[src/rtl/puf_calib_evaluator.sv]
// Calibration evaluator: latches PDL config/challenge, fires the arbiter PUF N_EVALS times, returns the ones-count.
// Optional response timeout is enabled by defining CALIB_TIMEOUT_EN.
module puf_calib_evaluator #(
    parameter int unsigned PDL_CONFIG_WIDTH = 128,
    parameter int unsigned CHALLENGE_WIDTH  = 32,
    parameter int unsigned RESPONSE_WIDTH   = 6,
    parameter int unsigned N_EVALS          = 63,
    parameter int unsigned SETTLE_CYC       = 8,
    parameter int unsigned TIMEOUT_CYC      = 255
) (
    input  logic                        clk,
    input  logic                        reset,
    input  logic                        calb_trigger,
    input  logic [PDL_CONFIG_WIDTH-1:0] pdl_config,
    input  logic [CHALLENGE_WIDTH-1:0]  pc_challenge,
    output logic [PDL_CONFIG_WIDTH-1:0] pdl_cfg_out,
    output logic [CHALLENGE_WIDTH-1:0]  challenge_out,
    output logic                        puf_fire,
    input  logic                        puf_resp_valid,
    input  logic                        puf_resp,
    output logic                        busy,
    output logic                        done,
    output logic [RESPONSE_WIDTH-1:0]   raw_response,
    output logic                        timeout_flag
);

    localparam int unsigned EVAL_W   = $clog2(N_EVALS + 1);
    localparam int unsigned SETTLE_W = $clog2(SETTLE_CYC + 1);
    localparam logic [EVAL_W-1:0]   EVAL_LAST   = EVAL_W'(N_EVALS);
    localparam logic [SETTLE_W-1:0] SETTLE_LAST = SETTLE_W'(SETTLE_CYC - 1);

    if (N_EVALS < 1 || N_EVALS > (2 ** RESPONSE_WIDTH) - 1 || SETTLE_CYC < 1 || TIMEOUT_CYC < 1) begin : g_bad_params
        $error("puf_calib_evaluator: parameter out of range");
    end

    typedef enum logic [2:0] {S_IDLE, S_SETTLE, S_FIRE, S_WAIT, S_FINISH} state_t;

    state_t                      state_q;
    logic [PDL_CONFIG_WIDTH-1:0] pdl_cfg_q;
    logic [CHALLENGE_WIDTH-1:0]  chal_q;
    logic [RESPONSE_WIDTH-1:0]   ones_q, ones_d, raw_q;
    logic [EVAL_W-1:0]           eval_cnt_q, eval_cnt_d;
    logic [SETTLE_W-1:0]         settle_cnt_q;
    logic                        fire_q, busy_q, done_q;
    logic                        resp_take, to_hit, eval_end;

`ifdef CALIB_TIMEOUT_EN
    localparam int unsigned TO_W = $clog2(TIMEOUT_CYC + 1);
    localparam logic [TO_W-1:0] TO_LAST = TO_W'(TIMEOUT_CYC - 1);
    logic [TO_W-1:0] wait_cnt_q;
    logic            timeout_q;

    // The fire cycle itself is not part of the timeout window.
    assign to_hit       = (state_q == S_WAIT) && !fire_q && !puf_resp_valid && (wait_cnt_q == TO_LAST);
    assign timeout_flag = timeout_q;
`else
    assign to_hit       = 1'b0;
    assign timeout_flag = 1'b0;
`endif

    always_comb begin
        resp_take  = (state_q == S_WAIT) && !fire_q && puf_resp_valid;
        eval_end   = resp_take || to_hit;
        eval_cnt_d = eval_cnt_q + 1'b1;
        ones_d     = ones_q;
        if (resp_take && puf_resp && (ones_q != '1)) begin
            ones_d = ones_q + 1'b1;
        end
    end

    always_ff @(posedge clk) begin
        if (reset) begin
            state_q      <= S_IDLE;
            pdl_cfg_q    <= '0;
            chal_q       <= '0;
            ones_q       <= '0;
            raw_q        <= '0;
            eval_cnt_q   <= '0;
            settle_cnt_q <= '0;
            fire_q       <= 1'b0;
            busy_q       <= 1'b0;
            done_q       <= 1'b0;
`ifdef CALIB_TIMEOUT_EN
            wait_cnt_q   <= '0;
            timeout_q    <= 1'b0;
`endif
        end else begin
            fire_q <= 1'b0;
            done_q <= 1'b0;
            case (state_q)
                S_IDLE: begin
                    if (calb_trigger) begin
                        pdl_cfg_q    <= pdl_config;
                        chal_q       <= pc_challenge;
                        ones_q       <= '0;
                        eval_cnt_q   <= '0;
                        settle_cnt_q <= '0;
                        busy_q       <= 1'b1;
                        state_q      <= S_SETTLE;
`ifdef CALIB_TIMEOUT_EN
                        timeout_q    <= 1'b0;
`endif
                    end
                end
                S_SETTLE: begin
                    if (settle_cnt_q == SETTLE_LAST) begin
                        settle_cnt_q <= '0;
                        state_q      <= S_FIRE;
                    end else begin
                        settle_cnt_q <= settle_cnt_q + 1'b1;
                    end
                end
                S_FIRE: begin
                    fire_q  <= 1'b1;
                    state_q <= S_WAIT;
`ifdef CALIB_TIMEOUT_EN
                    wait_cnt_q <= '0;
`endif
                end
                S_WAIT: begin
`ifdef CALIB_TIMEOUT_EN
                    if (!fire_q && !puf_resp_valid) begin
                        wait_cnt_q <= wait_cnt_q + 1'b1;
                    end
                    if (to_hit) begin
                        timeout_q <= 1'b1;
                    end
`endif
                    if (eval_end) begin
                        ones_q     <= ones_d;
                        eval_cnt_q <= eval_cnt_d;
                        state_q    <= (eval_cnt_d == EVAL_LAST) ? S_FINISH : S_SETTLE;
                    end
                end
                S_FINISH: begin
                    raw_q   <= ones_q;
                    done_q  <= 1'b1;
                    busy_q  <= 1'b0;
                    state_q <= S_IDLE;
                end
                default: state_q <= S_IDLE;
            endcase
        end
    end

    assign pdl_cfg_out   = pdl_cfg_q;
    assign challenge_out = chal_q;
    assign puf_fire      = fire_q;
    assign busy          = busy_q;
    assign done          = done_q;
    assign raw_response  = raw_q;

endmodule

[config.mk]
export PLATFORM = ihp-sg13g2
export DESIGN_NAME = puf_calib_evaluator
export DESIGN_NICKNAME = d
export VERILOG_FILES = /design/src/rtl/puf_calib_evaluator.sv
export SDC_FILE = /design/constraint.sdc
export NUM_CORES = 1
export LEC_CHECK = 0
export ABC_AREA = 1
export BUFFER_PORTS_ARGS = -buffer_cell sg13g2_buf_4
export CAP_MARGIN = 20
export CORE_ASPECT_RATIO = 1.5
export CORE_UTILIZATION = 30
export DETAILED_ROUTE_END_ITERATION = 12
export GPL_TIMING_DRIVEN = 0
export PLACE_DENSITY_LB_ADDON = 0.2
export SYNTH_ARGS = -nofsm -noshare
export SYNTH_HDL_FRONTEND = slang
export SYNTH_SLANG_ARGS = --single-unit
export TNS_END_PERCENT = 50
[constraint.sdc]
create_clock -name clk -period 1.5 [get_ports clk]
set_clock_uncertainty 0.2 [all_clocks]
set_input_delay 0.15 -clock clk [delete_from_list [all_inputs] [get_ports clk]]
set_output_delay 0.15 -clock clk [all_outputs]
set_load 0.01 [all_outputs]
=== After elaboration in Yosys (flattened, before gate mapping) ===
Cells that the tools add are included.

* Register bits after elaboration: 188
* Bits in latches: 0
* RAM bits: 0
* ROM bits: 0
* Input bits: 165
* Output and inout port bits: 170
* Word-level logic and storage cells: 57
* Memories: 0

* $add $sub $neg: 3
* $mul: 0
* Div/mod/pow operators: 0
* $lt $le $gt $ge: 0
* Equal/unequal tests: 11
* Shift operators: 0
* Mux-type cells: 18
* Bitwise logic cells: 0
* Reduce and logical (&&, ||, !) cells: 15

{| class="wikitable"
|+ Operator list
! operator !! count
|-
| $mux W6 || 4
|-
| $pmux W6 S2 || 2
|-
| $add A6 B1 Y6 const B || 2
|-
| $mux W3 || 4
|-
| $pmux W3 S4 || 1
|-
| $mux W4 || 2
|-
| $pmux W4 S2 || 1
|-
| $eq A3 B2 Y1 const B || 2
|-
| $eq A6 B6 Y1 const B || 1
|-
| $ne A2 B2 Y1 const B || 3
|-
| $ne A6 B6 Y1 const B || 1
|-
| $reduce_and A2 Y1 || 3
|-
| $reduce_and A3 Y1 || 2
|-
| $reduce_bool A2 Y1 || 3
|-
| $add A4 B1 Y4 const B || 1
|-
| $eq A4 B3 Y1 const B || 1
|-
| $logic_and A1 B1 Y1 || 4
|-
| $reduce_and A4 Y1 || 1
|-
| $eq A3 B1 Y1 const B || 1
|-
| $eq A3 B3 Y1 const B || 1
|-
| $logic_not A3 Y1 || 1
|-
| $mux W1 || 3
|-
| $ne A2 B1 Y1 const B || 1
|-
| $pmux W1 S2 || 1
|-
| $logic_not A1 Y1 || 1
|}

=== Logic depth before layout (Yosys ltp) ===
Gate-level depths: netlist (run 1).

* Depth after elaboration: 8
* Gate-level depth with buffers: 10
* Mapped depth without buffers: 10

=== Least setup slack after synthesis (run 1) ===
Ideal clock, no wire load.

* Path type: register to register
* Start point: reg state_q[2]
* End point: reg ones_q[4]
* Library setup time: 0.121 ns
* Arrival time: 0.875 ns
* Data required time: 1.179 ns
* Setup slack: 0.303 ns
* Cell stages (with the launch flop): 8
* Path buffers: 1
* Clock period less this slack: 1.197 ns
* Cell sequence: dfrbpq_1 -> inv_4 -> nand3_1 -> nand2_2 -> nor2b_2 -> buf_8 -> nand3_1 -> a21oi_2

* Longest elaborated chain between the ends: 7
* Elaborated cells between the ends (all ways): 12
* Those cells by class: eq/ne (4); mux (1); reduce/logical (7)

{| class="wikitable"
|+ Ends and longest elaborated chain
! what !! line !! source
|-
| from (decl) || 38 || <nowiki>state_t state_q;</nowiki>
|-
| from (signal assigned) || 132 || <nowiki>state_q <= (eval_cnt_d == EVAL_LAST) ? S_FINISH : S_SETTLE;</nowiki>
|-
| $eq A3 B2 Y1 || 62, 90 ||
|-
| $logic_and A1 B1 Y1 (2 in a row) || 62 || <nowiki>resp_take = (state_q == S_WAIT) && !fire_q && puf_resp_valid;</nowiki>
|-
| $logic_and A1 B1 Y1 (2 in a row) || 66 || <nowiki>if (resp_take && puf_resp && (ones_q != '1)) begin</nowiki>
|-
| $ne A2 B1 Y1 (no source line) || n/a ||
|-
| $reduce_and A4 Y1 (no source line) || n/a ||
|-
| to (signal assigned) || 130 || <nowiki>ones_q <= ones_d;</nowiki>
|-
| to (decl) || 41 || <nowiki>logic [RESPONSE_WIDTH-1:0] ones_q, ones_d, raw_q;</nowiki>
|}

Several ways; a longest one is shown, not always the timed one.
A chain may end at the register's enable or synchronous reset.

=== Worst setup path in the final report (run 1) ===
* Start point: reg state_q[0]
* End point: reg ones_q[4]

The elaborated chain is that of the path after synthesis.

==> impl_metrics.toml, run 1 <==
[critical_path]
crit_buf_inv = 3
worstSetupEndpointType = "flop"
crit_chain = "nand3_1 > inv_2 > nand2_1 > nand2_2 > nor2b_2 > buf_8 > buf_2 > nand3_1 > nand2_1 > a21oi_2"
crit_family = "simple AND/OR/NAND/NOR gates"
cp.required_ns = 1.56
start_kind = "flop"
slowest_delay_ns = 0.22
crit_arrival_ns = 1.46
worstSetupPathType = "flop to flop"
crit_slowest_cell = "dfrbpq_1"
worstPathMaxFanout = 8

[routing]
routed_wl_um = 43900
postRouteAntennaNets = 0
wl_per_cell_um = 26.2
vias = 8237
wl_metal2_um = 24500
metal3_length_um = 18300
drc = 0
wl_metal4_um = 1090
viasPerCell = 4.91
drt_pass1_iterations = 4
drtIter0Drc = 335

[final_layout]
num_antenna_cells = 0
fin_cells = 1677
design_area_um2 = 26100
fill_cells = 2725
area_growth_pct = 74.4
nNetsFinal = 1840
regArea_um2 = 9210
drive_above_1_share = 0.284
multi_input_area_um2 = 3920

[floorplanning]
core_um2 = 49500
die_h_um = 309
die_area_um2 = 67100
die_x_um = 217
start_util = 0.302
rows = 72
io-pin-count = 335
tapCellCount = 0

[logic_synthesis]
synth_top_area_share = 0.615
synth.area.mux_share = 0
synth_comb_area_leader = "compound AO/OA/AOI/OAI gates"
syn_inst = 877
synth_xor_area_frac = 0
synth_commonest_cells = "inv_1 (192), dfrbpq_1 (188), a21oi_1 (172), o21ai_1 (172), nand2_1 (31)"
syn_area_per_cell_um2 = 17.1
synth_compound_area_frac = 0.213
syn-cell-area_um2 = 15000
ys_seq_elements = 188
synth.most_common_cell = "inv_1"
synth-main-ff-cell = "dfrbpq_1"
yosys_warnings = 1
synth_top_area_cell = "dfrbpq_1"
synth-simple-area-share = 0.0480
ys_seq_area_frac = 0.615
synthTopCellsByArea = "dfrbpq_1 (62%), a21oi_1 (10%), o21ai_1 (10%)"
ys_types = 25

[clock_tree]
clk_path_buf_depth = 3
cts_sinks = 188
clkSlewWorstSetupHoldPaths_ns = 0.03
cts_tree = "done"
clock-root-buffer = "buf_8"
clk_latency_ns = 0.38
cts_max_level = 5
cts_buffers = 49

[sta]
hold_viol = 0
setup_violations = 0
max_freq_ghz = 0.714
slew_headroom = 0.885
maxSlewViolCount = 0
fin_crit_ns = 1.40
drv_fanout = 1
finalCritPeriodShare = 0.934
rsz0062_at_grt = "no"
tightest_slew_ns = 0.288

[pwr]
combPwrFrac = 0.166
power_switching_uw = 2880
p_seq_frac = 0.514
worst_ir_drop_vdd_v = 0.00955
powerDensity_nw_per_um2 = 571
p_int_uw = 12000
clock_power_share = 0.319
swShare = 0.193
p_leak_uw = 1.71

[place]
hpwlAfterDp_um = 34000
placed_cell_area_um2 = 21500
globalplace.congestion = 0.569
port-buffer-count = 332
dp.cells = 1451

[global_route]
grt_pass1_wl_um = 65600
grt_remaining_overflow = 0
grtUsageTotal = 0.0881
grt_max_degree = 17
grt_pass1_vias = 8808
antenna_found_initial = 0

[min_path]
hold_class = "input pin to flop"

[run_status]
violations = "max-fanout violations"
outcome = "complete, but fails checks"

[flow_run]
max_cap_viol_count = 0
==> power by group through the flow <==
stage	Combinational (uW)	Sequential (uW)	Clock, uW
CTS	2460	7670	4860
global route	2690	7710	5080
finish	2480	7670	4760
detailed placement	2090	7730	0
global placement	1990	7710	0
floorplan	770	7770	0
==> metal layers <==
layer | vias up | part of all wire | global-route usage
Metal1 | 4386 | - | -
Metal2 | 3701 | 0.56 | 0.233
Metal3 | 150 | 0.42 | 0.131
Metal4 | 0 | 0.025 | 0.000931
Metal5 | - | 0 | 0
==> timing repair <==
| action | in CTS | in global routing |
|---|---|---|
| endpoints found under the setup margin | 146 | 134 |
| setup buffers | 5 | 1 |
| hold buffers | 167 | 0 |
| gates resized for setup | 49 | 16 |
| pin swaps | 0 | 1 |
| hold endpoints to repair | 178 | 0 |
==> area by class of cell <==
| cell class | count | area share |
|---|---|---|
| clock inverters | 4 | 0.000834 |
| repair buffers | 560 | 0.314 |
| plain buffers | 57 | 0.0304 |
| multi-input cells | 434 | 0.150 |
| clock buffers | 49 | 0.0576 |
| tie cells | 189 | 0.0525 |
| inverters | 196 | 0.0413 |
| flip-flops and latches | 188 | 0.353 |
==> flip-flops by register name, indices dropped and copies added (netlist names) <==
signal and flops:
settle_cnt_q 4, eval_cnt_q 6, pdl_cfg_out 128, done 1
raw_response 6, busy 1, state_q 3, puf_fire 1
ones_q 6, challenge_out 32
==> cell usage in the layout (no fill, tap or decap), types with 15 or more instances in the layout <==
| cell | instances |
|---|---|
| buf_16 | 17 |
| dfrbpq_1 | 187 |
| tiehi | 188 |
| buf_8 | 57 |
| buf_2 | 33 |
| nand2_1 | 31 |
| buf_4 | 347 |
| buf_1 | 45 |
| inv_1 | 195 |
| o21ai_1 | 172 |
| a21oi_1 | 172 |
| nor2_1 | 15 |
| dlygate4sd3_1 | 167 |
==> path summary, 6_finish.rpt <==
kind | start | end | slack, ns | depth (start not counted)
worst max-delay path | state_q[0] | ones_q[4] | 0.1 | 10
worst min-delay path | reset | pdl_cfg_out[81] | 0.04 | 6
worst max register to register | state_q[0] | ones_q[4] | 0.1 | 10
worst min register to register | busy | busy | 0.08 | 2
==> through the flow <==
stage | setup TNS (ns) | power [uW] | util | hold slack (ns) | setup slack (ns)
floorplan | 0 | 8540 | - | 0.0489 | 0.303
global placement | 0 | 9700 | 0.427 | 0.0762 | 0.0347
detailed placement | -64.69 | 9820 | 0.435 | 0.0785 | -0.641
CTS | 0 | 15000 | 0.525 | 0.0146 | 0.00100
global route | 0 | 15500 | 0.527 | 0.0590 | 0.00609
finish | 0 | 14900 | 0.527 | 0.0410 | 0.0988
==> tightest hold or removal path, cell delays in order <==
cell and delay, ns:
buf_2 0.06, buf_1 0.10, inv_2 0.07, buf_1 0.12, o21ai_1 0.06, a21oi_1 0.03
==> kinds of logic (layout without fill, tap and decap cells) <==
kind of cell,count (synthesis),in the layout
other,2,189
AOI/OAI and AO/OA,349,349
DFF,188,188
and+or+nand+nor,85,85
buffers and inverters,253,866
Power figures use the tool's default switching activity.
==> run 2, diff against run 1 <==
--- a/config.mk
+++ b/config.mk
@@ -5,7 +5,6 @@
 export SDC_FILE = /design/constraint.sdc
 export NUM_CORES = 1
 export LEC_CHECK = 0
-export ABC_AREA = 1
 export BUFFER_PORTS_ARGS = -buffer_cell sg13g2_buf_4
 export CAP_MARGIN = 20
 export CORE_ASPECT_RATIO = 1.5
@@ -13,6 +12,7 @@
 export DETAILED_ROUTE_END_ITERATION = 12
 export GPL_TIMING_DRIVEN = 0
 export PLACE_DENSITY_LB_ADDON = 0.2
+export SETUP_SLACK_MARGIN = 0.02
 export SYNTH_ARGS = -nofsm -noshare
 export SYNTH_HDL_FRONTEND = slang
 export SYNTH_SLANG_ARGS = --single-unit
==> run 2 against run 1 <==
The run still ends with max-fanout violations unresolved. Cell count is 0.18% higher. Cell area increased by 9.9%. Sequential share of layout area decreased by 3.2 points. Worst hold slack lost 0.013 ns. Global-route usage decreased by 0.72 points. Die area rose by 6.1%. Critical path type unchanged. Critical endpoint is now pdl_cfg_out[54]. Largest power group unchanged.
==> impl_metrics.toml, run 2 <==
[run_status]
outcome = "complete, but fails checks"
violations = "max-fanout violations"

[global_route]
grt_max_degree = 17
grt_pass1_wl_um = 65200
antenna_found_initial = 0
grt_remaining_overflow = 0
grtUsageTotal = 0.0809
grt_pass1_vias = 8921

[routing]
viasPerCell = 4.91
wl_per_cell_um = 25.7
routed_wl_um = 43200
postRouteAntennaNets = 0
drtIter0Drc = 293
drt_pass1_iterations = 4
vias = 8252
drc = 0

[critical_path]
path_common_cell = "buf_16"
crit_chain = "buf_16 > nor4_2 > buf_8 > buf_16 > buf_16 > buf_8 > buf_4 > nand2_1 > a21oi_1"
crit_slowest_cell = "dfrbpq_2"
worstPathMaxFanout = 8
crit_family = "buffers and inverters"
start_kind = "flop"
cp.required_ns = 1.47
worstSetupPathType = "flop to flop"
slowest_delay_ns = 0.21
worstSetupEndpointType = "flop"
crit_buf_inv = 6
crit_arrival_ns = 1.39

[clock_tree]
cts_sinks = 188
cts_max_level = 5
cts_tree = "done"
clk_latency_ns = 0.30
clock-root-buffer = "buf_16"
cts_buffers = 49
clkSlewWorstSetupHoldPaths_ns = 0.02
clk_path_buf_depth = 3

[logic_synthesis]
synthTopCellsByArea = "dfrbpq_1 (57%), nand2_1 (13%), a21oi_1 (8.9%)"
ys_seq_elements = 188
synth.most_common_cell = "nand2_1"
ys_types = 35
ys_seq_area_frac = 0.574
syn-cell-area_um2 = 16000
synth-main-ff-cell = "dfrbpq_1"
synth_top_area_share = 0.574
syn_inst = 874
synth_commonest_cells = "nand2_1 (285), dfrbpq_1 (188), a21oi_1 (157)"
yosys_warnings = 1
syn_area_per_cell_um2 = 18.3
synth_top_area_cell = "dfrbpq_1"

[sta]
rsz0062_at_grt = "yes"
finalCritPeriodShare = 0.949
fin_tns_setup_ns = 0
max_freq_ghz = 0.702
tightest_slew_ns = 0.279
slew_headroom = 0.889
maxSlewViolCount = 0
fin_crit_ns = 1.42
drv_fanout = 1
setup_violations = 0
hold_viol = 0

[floorplanning]
io-pin-count = 335
tapCellCount = 0
start_util = 0.305
die_x_um = 224
die_h_um = 318
core_um2 = 52600
die_area_um2 = 71200
rows = 74

[flow_run]
max_cap_viol_count = 0

[final_layout]
area_growth_pct = 78.9
drive_above_1_share = 0.360
layout_commonest_cell = "buf_4"
largest_reg_flops = 128
nNetsFinal = 1843
final_cell_mix = "buf_4 (348), nand2_1 (273), tiehi (188), dfrbpq_1 (187), dlygate4sd3_1 (163)"
num_antenna_cells = 0
design_area_um2 = 28700

[pwr]
p_int_uw = 12900
powerDensity_nw_per_um2 = 541
clock_power_share = 0.427
p_leak_uw = 1.80
p_seq_frac = 0.462
power_switching_uw = 2630
worst_ir_drop_vdd_v = 0.0124
power.total_uw = 15500
swShare = 0.170
combPwrFrac = 0.111

[place]
placed_cell_area_um2 = 22700
globalplace.congestion = 0.573
port-buffer-count = 332
hpwlAfterDp_um = 32700

[min_path]
hold_class = "input pin to flop"
==> run 2: cell types whose count changed after synthesis, moves of 15 or more <==
cell and delta:
buf_2 -15, a21oi_1 -15, inv_1 -180, nand2_1 +254, o21ai_1 -163, nand2_2 +46
==> run 2: final cells by class <==
type                    instances  area [um2]
inverters                      13        76.2
clock inverters                 4        21.8
plain buffers                  69        1430
repair buffers                567        8770
multi-input cells             601        5590
clock buffers                  49        2220
fillers                      2821       23900
tie cells                     189        1370
flip-flops and latches        188        9210
==> run 2: logic make-up after synthesis <==
kind of cell | after synthesis | synth area share
AND/OR/NAND/NOR | 405 | 0.209
AO/OA/AOI/OAI | 188 | 0.113
flip-flops | 188 | 0.574
buffers and inverters | 83 | 0.0936
multiplexers | 7 | 0.00792
other | 2 | 0.000905
XOR/XNOR | 1 | 0.000905
==> run 2: worst register-to-register path, stage delays in order, from the launching register on <==
cell and delay, ns:
dfrbpq_2 0.21, buf_16 0.09, nor4_2 0.19, buf_8 0.14
buf_16 0.08, buf_16 0.08, buf_8 0.07, buf_4 0.11
nand2_1 0.06, a21oi_1 0.07
==> run 2: power by group through the flow <==
stage                     Combinational [uW]  Sequential (uW)  Clock [uW]
final                                   1720             7180        6620
after CTS                               1620             7180        6740
after detailed placement                1290             7220           0
after global routing                    1860             7200        6960
after global placement                  1230             7210           0
after floorplan                          528             7250           0
==> run 2: timing repair <==
item / in CTS / in global routing
resized for setup: 71 / 102
hold buffers: 163 / 0
hold endpoints to repair: 164 / 0
pin swaps: 3 / 41
setup buffers: 5 / 6
endpoints found under the setup margin: 175 / 137
==> run 2: path summary, 6_finish.rpt <==
check	startpoint	end	slack [ns]	cells past startpoint
worst max register to register	state_q[0]	pdl_cfg_out[54]	0.08	9
worst max-delay path	state_q[0]	pdl_cfg_out[54]	0.08	9
worst min register to register	challenge_out[0]	challenge_out[0]	0.09	2
worst min-delay path	puf_resp_valid	state_q[1]	0.03	5
==> run 2: routing by layer <==
metal,vias up,global-route usage,wire (um)
Metal1,4461,-,-
Metal2,3719,0.211,24200
Metal3,72,0.122,18400
Metal4,0,0,669
Metal5,-,0,0
==> run 2: through the flow <==
stage                     utilization  worst slack [ns]  hold slack [ns]  std cells
after floorplan                     -             0.322           0.0558       1061
after global placement          0.422             0.128           0.0805       1393
after detailed placement        0.430            -0.917           0.0853       1454
after CTS                       0.530            0.0232          0.00145       1675
after global routing            0.545           -0.0160          0.00179       1680
final                           0.545            0.0759           0.0276       1680
==> run 3, diff against run 2 <==
--- a/config.mk
+++ b/config.mk
@@ -5,13 +5,14 @@
 export SDC_FILE = /design/constraint.sdc
 export NUM_CORES = 1
 export LEC_CHECK = 0
-export BUFFER_PORTS_ARGS = -buffer_cell sg13g2_buf_4
+export BUFFER_PORTS_ARGS = -buffer_cell sg13g2_buf_2
 export CAP_MARGIN = 20
 export CORE_ASPECT_RATIO = 1.5
 export CORE_UTILIZATION = 30
 export DETAILED_ROUTE_END_ITERATION = 12
 export GPL_TIMING_DRIVEN = 0
 export PLACE_DENSITY_LB_ADDON = 0.2
+export REMOVE_ABC_BUFFERS = 1
 export SETUP_SLACK_MARGIN = 0.02
 export SYNTH_ARGS = -nofsm -noshare
 export SYNTH_HDL_FRONTEND = slang
==> run 3 against run 2 <==
The run still ends with max-fanout violations unresolved. Sequential power about the same. Setup slack got worse by 0.016 ns. Register-to-register slack got worse by 0.02 ns. Fmax decreased by 1.1%. Worst hold slack improved by 0.030 ns. Cell count decreased by 2.1%. Clock power about the same. Combinational power decreased by 24%. Clock-buffer cell count unchanged. Sequential cell count unchanged.
==> impl_metrics.toml, run 3 (synthesis results as in run 2) <==
[final_layout]
nNetsFinal = 1807
fill_cells = 3097
area_growth_pct = 57.9
layout_commonest_cell = "buf_2"
final_cell_mix = "buf_2 (347), nand2_1 (283), tiehi (188), dfrbpq_1 (185), dlygate4sd3_1 (163)"
regArea_um2 = 9220
design_area_um2 = 25300
drive_above_1_share = 0.316
multi_input_area_um2 = 5330
num_antenna_cells = 0
largest_reg_flops = 128

[critical_path]
worstSetupEndpointType = "flop"
worstSetupPathType = "flop to flop"
cp.required_ns = 1.48
cp-startpoint = "state_q[2]"
worstPathMaxFanout = 8
crit_arrival_ns = 1.42
reg2reg_to = "ones_q[2]"
start_kind = "flop"
r2r-start = "state_q[2]"
reg2reg_setup_slack_ns = 0.06
ff2ff_path_depth = 11

[sta]
fin_tns_setup_ns = 0
slew_headroom = 0.888
max_freq_ghz = 0.695
hold_viol = 0
tightest_slew_ns = 0.281
maxSlewViolCount = 0
finalCritPeriodShare = 0.960
drv_fanout = 1
rsz0062_at_grt = "yes"
setup_violations = 0
fin_hold_ws_ns = 0.0576
fin_crit_ns = 1.44

[global_route]
grt_busiest_layer = "Metal2"
grt_pass1_vias = 8557
grt_remaining_overflow = 0
antenna_found_initial = 0
metal2_usage = 0.204
grt_pass1_wl_um = 62600
metal4_usage = 0.00122
grt_max_degree = 17
gr-usage-metal3 = 0.116
grtUsageTotal = 0.0779

[routing]
routed_wl_um = 42000
drc = 0
wl_metal2_um = 23900
metal3_length_um = 17400
wl_per_cell_um = 25.5
drtIter0Drc = 330
viasPerCell = 4.95
wl_metal4_um = 748
postRouteAntennaNets = 0
drt_pass1_iterations = 4
vias = 8131

[pwr]
combPwrFrac = 0.086
p_int_uw = 12500
clock_power_share = 0.439
worst_ir_drop_vdd_v = 0.0300
power_switching_uw = 2550
swShare = 0.169
p_seq_frac = 0.475
powerDensity_nw_per_um2 = 596
p_leak_uw = 1.91

[floorplanning]
die_x_um = 224
rows = 74
io-pin-count = 335
die_h_um = 318
core_um2 = 52600
tapCellCount = 0
start_util = 0.305
die_area_um2 = 71200

[clock_tree]
cts_buffers = 49
clk_latency_ns = 0.30
cts_sinks = 188
cts_tree = "done"
cts_max_level = 5
clock-root-buffer = "buf_16"
clk_path_buf_depth = 3
clkSlewWorstSetupHoldPaths_ns = 0.02

[min_path]
hp-start = "puf_resp_valid"
hold_class = "input pin to flop"
holdPathStages = 5
hold_end = "state_q[1]"

[place]
placed_cell_area_um2 = 19700
hpwlAfterDp_um = 31700
globalplace.congestion = 0.553
port-buffer-count = 333

[run_status]
outcome = "complete, but fails checks"
violations = "max-fanout violations"

[flow_run]
max_cap_viol_count = 0
==> run 3: changes by cell type in the layout (fill, tap and decap cells not counted), moves of 2 or more <==
cell      previous run  this run
dfrbpq_2             1         3
nand2_1            273       283
buf_2               12       347
nand2_2             63        53
buf_4              348         8
a21oi_1            114       155
buf_16              74        51
a21oi_2             59        18
buf_8               37        30
dfrbpq_1           187       185
==> run 3: critical path: stages (launching register included) <==
cell and delay, ns:
dfrbpq_2 0.20, buf_8 0.08, inv_2 0.05, buf_8 0.08, nand3_1 0.08, buf_4 0.12
buf_16 0.09, buf_16 0.08, buf_8 0.08, buf_8 0.08, and3_1 0.08, mux2_1 0.10
==> run 3: worst max path at each step <==
stage,endpoint
final,ones_q[2]
after global routing,pdl_cfg_out[76]
after CTS,pdl_cfg_out[1]
after detailed placement,challenge_out[26]
after global placement,settle_cnt_q[2]
after floorplan,ones_q[2]
==> run 3: what timing repair did <==
action	in CTS	in global routing
endpoints found under the hold margin	163	0
gates resized for setup	95	33
setup buffers	8	5
hold buffers	163	0
setup endpoints to repair	174	104
pin swaps	2	4
==> run 3: stage by stage <==
stage                util  power (uW)  setup slack [ns]  instances
global route        0.481       15500            0.0138       1644
detailed placement  0.374        8120             -1.07       1418
floorplan               -        7630             -3.61        991
finish              0.481       15100            0.0603       1644
CTS                 0.476       15200            0.0201       1640
global placement    0.361        8220             -7.20       1324
==> run 3: area by class of cell <==
| cell class | count | share of cell area |
|---|---|---|
| Sequential cell | 188 | 0.364 |
| Timing Repair Buffer | 600 | 0.280 |
| Multi-Input combinational cell | 601 | 0.210 |
| Clock buffer | 49 | 0.0878 |
| Tie cell | 189 | 0.0542 |
| Inverter | 13 | 0.00287 |
| Clock inverter | 4 | 0.000860 |
==> run 3: power groups by stage <==
stage	clock network (uW)	registers (uW)	logic, uW
floorplan	0	7250	376
global placement	0	7210	1020
detailed placement	0	7210	908
CTS	6730	7170	1260
global route	6950	7180	1420
finish	6620	7170	1300
==> run 3: routing by layer <==
| metal | part of all wire | vias to the layer above |
|---|---|---|
| Metal5 | 0 | - |
| Metal1 | - | 4394 |
| Metal3 | 0.41 | 104 |
| Metal2 | 0.57 | 3633 |
| Metal4 | 0.018 | 0 |
